File: src/rtl/sample_buf_pkg.sv
// Shared definitions for the sample capture buffers and their read-side streamer.
package sample_buf_pkg;

    parameter int NUMBER_OF_CHANNELS  = 7;
    parameter int NUMBER_OF_BITS      = 8;
    parameter int SAMPLES_BUFFER_SIZE = 10;
    parameter int BUFFER_SIZE         = NUMBER_OF_BITS * SAMPLES_BUFFER_SIZE;

    parameter logic [3:0] HEADER_PREFIX = 4'hA;

    typedef enum logic [1:0] {IDLE, HEADER, DATA} rd_state_t;

endpackage

File: src/rtl/sample_buffer_reader.sv
// Snapshots one or all capture-buffer channel windows and streams them
// byte-serially (header byte, then samples oldest first) over valid/ready.
module sample_buffer_reader #(
    parameter int NUMBER_OF_CHANNELS  = sample_buf_pkg::NUMBER_OF_CHANNELS,
    parameter int NUMBER_OF_BITS      = sample_buf_pkg::NUMBER_OF_BITS,
    parameter int SAMPLES_BUFFER_SIZE = sample_buf_pkg::SAMPLES_BUFFER_SIZE
) (
    input  logic                                                       clk,
    input  logic                                                       rst_n,
    input  logic                                                       ena,
    input  logic [NUMBER_OF_CHANNELS*NUMBER_OF_BITS*SAMPLES_BUFFER_SIZE-1:0] buf_in,
    input  logic                                                       start,
    input  logic [3:0]                                                 ch_sel,
    input  logic                                                       all_ch,
    output logic [7:0]                                                 out_data,
    output logic                                                       out_valid,
    input  logic                                                       out_ready,
    output logic                                                       out_last,
    output logic                                                       busy,
    output logic                                                       sel_err
);
    import sample_buf_pkg::*;

    localparam int BUF_W = NUMBER_OF_BITS * SAMPLES_BUFFER_SIZE;
    localparam int SIW   = (SAMPLES_BUFFER_SIZE > 1) ? $clog2(SAMPLES_BUFFER_SIZE) : 1;
    localparam logic [SIW-1:0] LAST_SAMPLE = SIW'(SAMPLES_BUFFER_SIZE - 1);
    localparam logic [3:0]     LAST_CH     = 4'(NUMBER_OF_CHANNELS - 1);

    rd_state_t                                            state;
    logic [3:0]                                           ch_idx;
    logic [SIW-1:0]                                       sample_idx;
    logic                                                 mode_all;
    logic [SAMPLES_BUFFER_SIZE-1:0][NUMBER_OF_BITS-1:0]   snapshot;

    logic [3:0]                start_ch;
    logic [3:0]                sel_ch;
    logic [BUF_W-1:0]          sel_slice;
    logic [SIW-1:0]            nxt_idx;
    logic [NUMBER_OF_BITS-1:0] nxt_byte;
    logic                      sel_bad;
    logic                      final_ch;
    logic                      xfer;

    assign start_ch = all_ch ? 4'd0 : ch_sel;
    // In IDLE the slice mux serves the start request; otherwise it looks ahead to the next channel.
    assign sel_ch   = (state == IDLE) ? start_ch : ch_idx + 4'd1;
    assign sel_bad  = !all_ch && ({1'b0, ch_sel} >= 5'(NUMBER_OF_CHANNELS));
    assign final_ch = !mode_all || (ch_idx == LAST_CH);
    assign nxt_idx  = (state == HEADER) ? '0 : sample_idx + 1'b1;
    assign xfer     = out_valid && out_ready;
    assign busy     = (state != IDLE);

    always_comb begin
        sel_slice = '0;
        for (int c = 0; c < NUMBER_OF_CHANNELS; c++)
            if (sel_ch == 4'(c)) sel_slice = buf_in[c*BUF_W +: BUF_W];
    end

    always_comb begin
        nxt_byte = '0;
        for (int k = 0; k < SAMPLES_BUFFER_SIZE; k++)
            if (nxt_idx == SIW'(k)) nxt_byte = snapshot[k];
    end

    always_ff @(posedge clk) begin
        if (!rst_n) begin
            state      <= IDLE;
            ch_idx     <= '0;
            sample_idx <= '0;
            mode_all   <= 1'b0;
            snapshot   <= '0;
            out_data   <= '0;
            out_valid  <= 1'b0;
            out_last   <= 1'b0;
            sel_err    <= 1'b0;
        end else if (ena) begin
            sel_err <= 1'b0;
            case (state)
                IDLE: begin
                    if (start) begin
                        if (sel_bad) begin
                            sel_err <= 1'b1;
                        end else begin
                            ch_idx    <= start_ch;
                            mode_all  <= all_ch;
                            snapshot  <= sel_slice;
                            out_data  <= {HEADER_PREFIX, start_ch};
                            out_valid <= 1'b1;
                            out_last  <= 1'b0;
                            state     <= HEADER;
                        end
                    end
                end
                HEADER: begin
                    if (xfer) begin
                        sample_idx <= '0;
                        out_data   <= nxt_byte;
                        out_last   <= final_ch && (LAST_SAMPLE == '0);
                        state      <= DATA;
                    end
                end
                DATA: begin
                    if (xfer) begin
                        if (sample_idx != LAST_SAMPLE) begin
                            sample_idx <= nxt_idx;
                            out_data   <= nxt_byte;
                            out_last   <= final_ch && (nxt_idx == LAST_SAMPLE);
                        end else if (!final_ch) begin
                            ch_idx   <= sel_ch;
                            snapshot <= sel_slice;
                            out_data <= {HEADER_PREFIX, sel_ch};
                            out_last <= 1'b0;
                            state    <= HEADER;
                        end else begin
                            out_valid <= 1'b0;
                            out_last  <= 1'b0;
                            state     <= IDLE;
                        end
                    end
                end
                default: state <= IDLE;
            endcase
        end
    end

endmodule
File: config.mk
export PLATFORM = ihp-sg13g2
export DESIGN_NAME = sample_buffer_reader
export DESIGN_NICKNAME = d
export VERILOG_FILES = /design/src/rtl/sample_buf_pkg.sv /design/src/rtl/sample_buffer_reader.sv
export SDC_FILE = /design/constraint.sdc
export NUM_CORES = 1
export LEC_CHECK = 0
export ABC_CLOCK_PERIOD_IN_PS = 3300
export BUFFER_PORTS_ARGS = -buffer_cell sg13g2_buf_4
export CORE_ASPECT_RATIO = 1.2
export CORE_MARGIN = 18
export CORE_UTILIZATION = 52
export CTS_CLUSTER_DIAMETER = 30
export DETAILED_ROUTE_END_ITERATION = 8
export PLACE_DENSITY = 0.95
export SLEW_MARGIN = 10
export SYNTH_ARGS = -nofsm -noshare
export SYNTH_HDL_FRONTEND = slang
export SYNTH_SLANG_ARGS = --single-unit
File: constraint.sdc
create_clock -name clk -period 3.3 [get_ports clk]
set_input_delay 0.66 -clock clk [delete_from_list [all_inputs] [get_ports clk]]
set_output_delay 0.66 -clock clk [all_outputs]
set_load 0.1 [all_outputs]
Word-level counts from Yosys, hierarchy flattened
Cells that the tools add are included.
{"block": "word_totals", "in_bits": 570, "ff_bits": 102, "rom_bits": 0, "ramBits": 0, "latchBits": 0, "memories": 0, "out_inout_bits": 12}
{"block": "classes", "mux": 65, "n_eq_ne": 28, "shift": 0, "addsub": 2, "n_reduce_logical": 20, "bitwise_logic": 1, "div": 0, "n_mul": 0, "magnitude_cmp": 1}
{"operator": "80-bit two-way mux", "count": 12}
{"operator": "80-bit one-hot mux with 2 select lines", "count": 1}
{"operator": "8-bit two-way mux", "count": 16}
{"operator": "4-bit two-way mux", "count": 11}
{"operator": "4-bit by 3-bit equality test with 1-bit output (second input constant)", "count": 8}
{"operator": "8-bit one-hot mux with 3 select lines", "count": 1}
{"operator": "7-bit AND reduction", "count": 3}
{"operator": "4-bit by 2-bit equality test with 1-bit output (second input constant)", "count": 4}
{"operator": "2-bit inequality test (second input constant)", "count": 8}
{"operator": "4-bit one-hot mux with 2 select lines", "count": 2}
{"operator": "1-bit two-way mux", "count": 14}
{"operator": "6-bit AND reduction", "count": 2}
{"operator": "2-bit two-way mux", "count": 5}
{"operator": "4-bit by 1-bit adder with 4-bit output (second input constant)", "count": 2}
{"operator": "4-bit by 1-bit equality test with 1-bit output (second input constant)", "count": 2}
{"operator": "4-bit equality test (second input constant)", "count": 2}
{"operator": "4-bit zero test", "count": 2}
{"operator": "2-bit one-hot mux with 3 select lines", "count": 1}
{"operator": "2-bit nonzero test", "count": 3}
{"operator": "5-bit AND reduction", "count": 1}
{"operator": "4-bit by 3-bit greater-or-equal comparator with 1-bit output (second input constant)", "count": 1}
{"operator": "4-bit inequality test (second input constant)", "count": 1}
{"operator": "4-bit AND reduction", "count": 1}
{"operator": "1-bit logical AND", "count": 3}
{"operator": "10 further kinds", "count": 11}

Logic depth before layout (Yosys ltp)
Gate-level depths: netlist of run 1.
{"block": "logic_depth", "ltp_word": 16, "ltp_mapped": 11}

Worst setup path before layout of run 1
Ideal clock, no wire load.
{"block": "synth_timing", "path_type": "input to register", "from": "input all_ch", "to": "register snapshot[16] (netlist bit)", "path_stages": 10, "path_slack_ns": 1.497, "setup_time_ns": 0.127, "t_arrival_ns": 1.676, "path_cell_list": "buf_4 -> nor2b_1 -> o21ai_1 -> buf_2 -> buf_2 -> buf_2 -> mux2_1 -> and2_1 -> a221oi_1 -> a21oi_1"}
{"block": "synth_via", "elab_chain_len": 14, "elab_cells_between_ends": 26, "cone_classes": "eq/ne (7); mux (15); reduce/logical (4)"}
{"item": "start, declared", "line_no": "sample_buffer_reader.sv:14", "source": "input logic all_ch,"}
{"item": "4-bit two-way mux", "line_no": "sample_buffer_reader.sv:44", "source": "assign start_ch = all_ch ? 4'd0 : ch_sel;"}
{"item": "4-bit two-way mux", "line_no": "sample_buffer_reader.sv:46", "source": "assign sel_ch = (state == IDLE) ? start_ch : ch_idx + 4'd1;"}
{"item": "4-bit zero test", "line_no": "sample_buffer_reader.sv:56", "source": "if (sel_ch == 4'(c)) sel_slice = buf_in[c*BUF_W +: BUF_W];"}
{"item": "80-bit two-way mux (7 in series)", "line_no": "sample_buffer_reader.sv:56"}
{"item": "80-bit two-way mux", "line_no": "sample_buffer_reader.sv:108", "source": "end else if (!final_ch) begin"}
{"item": "80-bit two-way mux", "line_no": "sample_buffer_reader.sv:104", "source": "if (sample_idx != LAST_SAMPLE) begin"}
{"item": "80-bit two-way mux", "line_no": "sample_buffer_reader.sv:103", "source": "if (xfer) begin"}
{"item": "80-bit one-hot mux with 2 select lines", "line_no": "sample_buffer_reader.sv:78", "source": "case (state)"}
{"item": "end signal, assigned", "line_no": "sample_buffer_reader.sv:86", "source": "snapshot <= sel_slice;"}
{"item": "end signal, assigned", "line_no": "sample_buffer_reader.sv:110", "source": "snapshot <= sel_slice;"}
{"item": "end, declared", "line_no": "sample_buffer_reader.sv:33", "source": "logic [SAMPLES_BUFFER_SIZE-1:0][NUMBER_OF_BITS-1:0] snapshot;"}
Parallel ways exist; a longest one is shown, timed or not. The select of a mux whose other input is x is not followed.
A chain may end at the register's enable or synchronous reset.

Worst setup path in the final report of run 1
{"block": "layout_timing", "from": "input ch_sel[0]", "to": "register snapshot[6] (netlist bit)"}
{"block": "layout_via", "elab_chain_len": 14, "elab_cells_between_ends": 26, "cone_classes": "order compare (1); eq/ne (7); mux (15); reduce/logical (3)"}
{"item": "start, declared", "line_no": "sample_buffer_reader.sv:13", "source": "input logic [3:0] ch_sel,"}
{"item": "4-bit two-way mux", "line_no": "sample_buffer_reader.sv:44"}
{"item": "4-bit two-way mux", "line_no": "sample_buffer_reader.sv:46"}
{"item": "4-bit zero test", "line_no": "sample_buffer_reader.sv:56"}
{"item": "80-bit two-way mux (7 in series)", "line_no": "sample_buffer_reader.sv:56"}
{"item": "80-bit two-way mux", "line_no": "sample_buffer_reader.sv:108"}
{"item": "80-bit two-way mux", "line_no": "sample_buffer_reader.sv:104"}
{"item": "80-bit two-way mux", "line_no": "sample_buffer_reader.sv:103"}
{"item": "80-bit one-hot mux with 2 select lines", "line_no": "sample_buffer_reader.sv:78"}
Parallel ways exist; a longest one is shown, timed or not. The select of a mux whose other input is x is not followed.

==> results of run 1 <==
==> worst min-delay path: stages, from the launching register on <==
cell and delay (ns):
dfrbpq_1 0.18, nand2_1 0.04, a21oi_1 0.05
==> final timing paths <==
kind,cells past startpoint,endpoint
worst max register to register,8,snapshot[6]
worst min register to register,2,out_last
worst min-delay path,2,out_last
worst max-delay path,9,snapshot[6]
==> Yosys cell counts, types with 22 or more instances <==
| master | instances |
|---|---|
| a21oi_1 | 99 |
| a221oi_1 | 122 |
| a22oi_1 | 72 |
| and2_1 | 69 |
| and3_1 | 22 |
| buf_1 | 57 |
| buf_2 | 60 |
| dfrbpq_1 | 102 |
| mux2_1 | 164 |
| nand2_1 | 51 |
| nor2b_1 | 24 |
| o21ai_1 | 111 |
==> final cells by class <==
| cell class | instances | area [sq um] |
|---|---|---|
| clock buffers | 17 | 749.3 |
| clock inverters | 10 | 54.43 |
| fillers | 1057 | 4881 |
| inverters | 16 | 92.53 |
| multi-input cells | 864 | 10350 |
| flip-flops and latches | 102 | 4997 |
| tie cells | 102 | 740.3 |
| repair buffers | 728 | 9504 |
==> routing by layer <==
layer   up-vias  routed length, um  track usage  share of wire
Metal1     5698                  -            -              -
Metal2     5909              34190       0.4992           0.47
Metal3     1078              30470       0.3049           0.42
Metal4       29               8232      0.03346           0.11
Metal5        -                172            0         0.0024
==> sequential cells by signal, indices dropped and copies added (netlist names), 2 cells and up <==
| register | cells |
|---|---|
| state | 2 |
| sample_idx | 4 |
| snapshot | 80 |
| ch_idx | 4 |
| out_data | 8 |
==> through the flow <==
step	setup WS [ns]	total power [uW]	cells
3_5_place_dp	0.7679	2863	1812
5_1_grt	0.8911	4112	1839
2_1_floorplan	1.497	2307	1212
6_report	0.9197	4011	1839
4_1_cts	1.044	3980	1839
3_3_place_gp	0.8135	2833	1812
==> where the power goes <==
part / internal (uW) / total, uW / switching [uW]
clock: 735 / 1120 / 386
sequential: 1770 / 1810 / 41.4
combinational: 599 / 1080 / 482
==> cells by family (layout without fill, tap and decap cells) <==
family	after synthesis	in the layout	synth area share
compound gates	429	429	0.2890
simple gates	266	266	0.1510
xor+xnor	5	5	0.004375
flops	102	102	0.3012
buf+inv	144	771	0.07459
other cells	1	102	0.0004375
mux	164	164	0.1794
==> flow_metrics.tcl, run 1 <==
set metrics [dict create \
    path_class "input pin to flop" \
    hold_path.class "flop to flop" \
    clock-sinks 102 \
    syn_area_sq_um 16590 \
    reg2reg_from "state[0]" \
    final_nets 2401 \
    fin_crit_sh 0.7213 \
    status "finished with violations" \
    slew_viol_final 0 \
    synth_top_area_frac 0.3012 \
    core.rowCount 51 \
    hold_ws_ns 0.2998 \
    cts.htree.levels 4 \
    yosys.area.top_type "dfrbpq_1" \
    taps 0 \
    yosysSeqAreaShare 0.3012 \
    layout_commonest_cell "buf_4" \
    end_kind "flop" \
    viasPerCell 6.914 \
    start_kind "input pin" \
    drt-pass1-iter-count 5 \
    cts_buffer_depth 2 \
    fmax_mhz 420.1 \
    drc 0 \
    final_core_util 0.8444 \
    hold_buffers 0 \
    vias 12710 \
    rrSetupSlack_ns 0.98 \
    antenna_found_initial 0 \
    path_buf_inv 3 \
    tightest_slew_ns 0.8705 \
    grt_pass1_vias 12350 \
    yosysWarnings 1 \
    cts_buffers 17 \
    syn_area_per_cell_sq_um 14.93 \
    layout-area-overhead-vs-synth_pct 59.64 \
    cpLargestDelayFamily "simple AND/OR/NAND/NOR gates" \
    cts_setup_buffers 0 \
    dieArea_sq_um 46120 \
    crit_required_ns 3.47 \
    path_max_fanout 8 \
    gp_congestion 0.6479 \
    grt_max_degree 17 \
    design_area_sq_um 26490 \
    die_w_um 199.1 \
    cpPeakStageDelay_ns 0.70 \
    clk_pin_slew_ns 0.03 \
    ioPinCount 582 \
    synth_cell_types 33 \
    p_leak_uw 0.5919 \
    synthTopCellsByArea "dfrbpq_1, mux2_1, a221oi_1" \
    setup_viol 0 \
    cts_tree "built" \
    postSynthCellCount 1111 \
    rsz0062_at_grt "false" \
    violations "max-fanout violations" \
    vdd_drop_max_uv 3791 \
    fin_crit_ns 2.380 \
    startpoint "ch_sel[0]" \
    start_util 0.5289 \
    dpl.hpwl_mm 62.46 \
    dr.first_iter.drc_count 1617 \
    path_cells "buf_4 -> nor2b_1 -> mux2_1 -> nor3_1 -> buf_2 -> buf_1 -> a22oi_1 -> and2_1 -> a21oi_2" \
    cts-root-buf "buf_8" \
    slowest_stage "nor3_1" \
    clk_latency_ns 0.30 \
    grt_pass1_wl_mm 103.1 \
    power_density_nw_per_um2 151.4 \
    grt-ovfl-total 0 \
    fanout_violations 1 \
    cp.arrival_ns 2.55 \
    drive_gt1_frac 0.3350 \
    max_slew_margin 0.6528 \
    fin_tns_setup_ns 0 \
    min_from "out_last" \
    ys_ff_latch 102 \
    antenna_cells 0 \
    drt_wl_total_mm 73.07 \
    place_area_sq_um 25680 \
    ys.flop_type "dfrbpq_1" \
    placeableCoreArea_sq_um 31370 \
    grt_use_total 0.2038 \
    hold_viol 0 \
    portBuffers 581 \
    max_cap_violations 0 \
    final_antenna_net_count 0 \
    mostFrequentLayoutCells "buf_4, mux2_1, buf_1" \
    die_y_um 231.7 \
    cts_resized 0 \
    fin_worst_skew_ns 0.005593 \
    wire_per_inst_um 39.73 \
]
Power figures use the tool's default switching activity.
==> run 2: changes to the inputs <==
--- a/config.mk
+++ b/config.mk
@@ -5,11 +5,12 @@
 export SDC_FILE = /design/constraint.sdc
 export NUM_CORES = 1
 export LEC_CHECK = 0
-export ABC_CLOCK_PERIOD_IN_PS = 3300
+export ABC_AREA = 1
+export ABC_CLOCK_PERIOD_IN_PS = 2400
 export BUFFER_PORTS_ARGS = -buffer_cell sg13g2_buf_4
 export CORE_ASPECT_RATIO = 1.2
 export CORE_MARGIN = 18
-export CORE_UTILIZATION = 52
+export CORE_UTILIZATION = 51
 export CTS_CLUSTER_DIAMETER = 30
 export DETAILED_ROUTE_END_ITERATION = 8
 export PLACE_DENSITY = 0.95
==> constraint.sdc (replaced) <==
create_clock -name clk -period 2.4 [get_ports clk]
set_input_delay 0.48 -clock clk [delete_from_list [all_inputs] [get_ports clk]]
set_output_delay 0.48 -clock clk [all_outputs]
set_load 0.1 [all_outputs]
==> run 2 against run 1 <==
The run still ends with max-fanout violations unresolved; first-iteration DRC count grew 13%; register-to-register slack lost 0.70 ns; largest power group unchanged; clock skew grew 0.00084 ns; non-clock buffer count grew 108; hold slack gained 0.010 ns; die area grew 19%; utilization shrank 7.2 points; setup slack lost 0.64 ns; flip-flop and latch count is the same; synthesized cell count grew 61%; final area grew 13%; clock-buffer cell count is the same.
==> flow_metrics.tcl, run 2 <==
set metrics [dict create \
    status "finished with violations" \
    violations "max-fanout violations" \
    crit_required_ns 2.57 \
    max_cap_violations 0 \
    drt-pass1-iter-count 5 \
    path_max_fanout 8 \
    worst_r2r_path_depth 12 \
    hold_buffers 0 \
    fin_crit_ns 2.117 \
    yosysMostFrequentCell "nand2_1" \
    cts_tree "built" \
    p_leak_uw 0.8037 \
    mostFrequentLayoutCells "nand2_1, buf_4, nand4_1" \
    ioPinCount 582 \
    cts_setup_buffers 0 \
    setup_viol 0 \
    placed_cells 2567 \
    drt_wl_total_mm 74.45 \
    dr_wl_metal3_mm 31.10 \
    cts-root-buf "buf_8" \
    dr.first_iter.drc_count 1822 \
    syn_area_sq_um 19990 \
    yosys.area.top_type "nand2_1" \
    viasPerCell 6.044 \
    regMostFlops "snapshot" \
    start_util 0.5153 \
    nFillCells 1776 \
    multiInputGateArea_sq_um 12700 \
    antenna_found_initial 0 \
    rsz0062_at_grt "false" \
    slew_viol_final 0 \
    layout_commonest_cell "nand2_1" \
    ys.flop_type "dfrbpq_1" \
    grt_pass1_wl_mm 108.4 \
    clk_pin_slew_ns 0.03 \
    hold_viol 0 \
    final_antenna_net_count 0 \
    cp.arrival_ns 2.29 \
    path_class "flop to flop" \
    instances_no_fill 2594 \
    die_y_um 252.9 \
    start_kind "flop" \
    synth_commonest_cells "nand2_1, nand4_1, nor2_1" \
    gp_congestion 0.6536 \
    syn_area_per_cell_sq_um 11.20 \
    fin_worst_skew_ns 0.006429 \
    core.rowCount 57 \
    cts_resized 0 \
    hold_depth 2 \
    metal4_length_mm 7.052 \
    grt_use_total 0.1740 \
    synthTopCellsByArea "nand2_1, dfrbpq_1, nand4_1" \
    cts_buffer_depth 2 \
    dieArea_sq_um 54800 \
    final_nets 3156 \
    portBuffers 581 \
    fmax_mhz 472.5 \
    fin_tns_setup_ns 0 \
    wl_metal2_mm 36.15 \
    postSynthCellCount 1785 \
    wire_per_inst_um 28.70 \
    yosysSeqAreaShare 0.2500 \
    clock-sinks 102 \
    dpl.hpwl_mm 64.87 \
    taps 0 \
    die_w_um 216.7 \
    r2r-end "snapshot[26]" \
    grt-ovfl-total 0 \
    ys_ff_latch 102 \
    cts.htree.levels 4 \
    end_kind "flop" \
    power_density_nw_per_um2 216.8 \
    cts_buffers 17 \
    min_from "sel_err" \
    drc 0 \
    placeableCoreArea_sq_um 38780 \
    yosysWarnings 1 \
    largestRegisters "snapshot: 80 flops, out_data: 8 flops" \
    grt_pass1_vias 14620 \
    max_slew_margin 0.8326 \
    synth_top_area_frac 0.2647 \
    tightest_slew_ns 0.4198 \
    largest_register_ffs 80 \
    synth_cell_types 30 \
    grt_max_degree 17 \
    design_area_sq_um 29960 \
    clk_latency_ns 0.30 \
    vdd_drop_max_uv 4645 \
    drive_gt1_frac 0.2772 \
    rrSetupSlack_ns 0.28 \
    fanout_violations 1 \
    seq_area_sq_um 4997 \
    hold_path.class "flop to flop" \
    reg2reg_from "state[1]" \
    layout-area-overhead-vs-synth_pct 49.89 \
    antenna_cells 0 \
    vias 15680 \
    min_to "sel_err" \
    fin_crit_sh 0.8819 \
    place_area_sq_um 29150 \
]
==> run 2: cell count changes after synthesis, moves of 69 or more <==
cell      before  now
a221oi_1     122    0
a22oi_1       72    3
mux2_1       164    0
nand2_1       51  729
nand4_1       18  256
nor2_1        18  202
==> run 2: worst max path at each step <==
stage / from / to / slack [ns] / cells past startpoint
2_1_floorplan: all_ch / snapshot[1] / 0.85 / 12
3_3_place_gp: all_ch / snapshot[57] / 0.33 / 12
3_5_place_dp: ch_sel[3] / snapshot[26] / 0.22 / 14
4_1_cts: state[1] / snapshot[26] / 0.39 / 12
5_1_grt: state[0] / snapshot[26] / 0.19 / 12
6_report: state[1] / snapshot[26] / 0.28 / 12
==> run 2: layout make-up <==
type,instances,area share
Timing Repair Buffer,836,0.3496
Tie cell,102,0.02471
Multi-Input combinational cell,1486,0.4240
Sequential cell,102,0.1668
Clock inverter,10,0.001817
Clock buffer,17,0.02502
Inverter,41,0.007995
==> run 2: metrics by stage <==
step                      setup slack, ns  total power, uW    util  hold slack (ns)
after global placement             0.3342             4838  0.7513           0.2986
final                              0.2834             6493  0.7724           0.3098
after floorplan                    0.8536             4015       -           0.3054
after detailed placement           0.2243             4915  0.7517           0.3032
after global routing               0.1933             6766  0.7724           0.3301
after CTS                          0.3856             6454  0.7724           0.3127
==> run 2: cell families after synthesis <==
family	after synthesis	synth area share
XOR/XNOR	4	0.002905
AND/OR/NAND/NOR	1267	0.5156
flip-flops	102	0.2500
AO/OA/AOI/OAI	215	0.1171
other	1	0.0003631
buffers and inverters	196	0.1140
==> run 2: report_power, final <==
group	switching, uW	total [uW]	internal, uW
Clock	525	1540	1010
Combinational	1280	2270	988
Sequential	104	2690	2580
==> run 2: critical path, cell delays in order, from the launching register on <==
cell      delay, ns
dfrbpq_1       0.23
nor2_2         0.18
inv_2          0.13
a21oi_1        0.21
buf_2          0.20
buf_1          0.16
buf_1          0.15
buf_1          0.17
buf_1          0.19
nand4_1        0.16
nand2_1        0.07
nor2_1         0.06
a21oi_2        0.07
==> run 2: layer usage <==
layer	vias to the layer above	part of all wire	track usage
Metal1	7585	-	-
Metal2	7086	0.49	0.4525
Metal3	998	0.42	0.2542
Metal4	10	0.095	0.01180
Metal5	-	0.0020	0.0009410
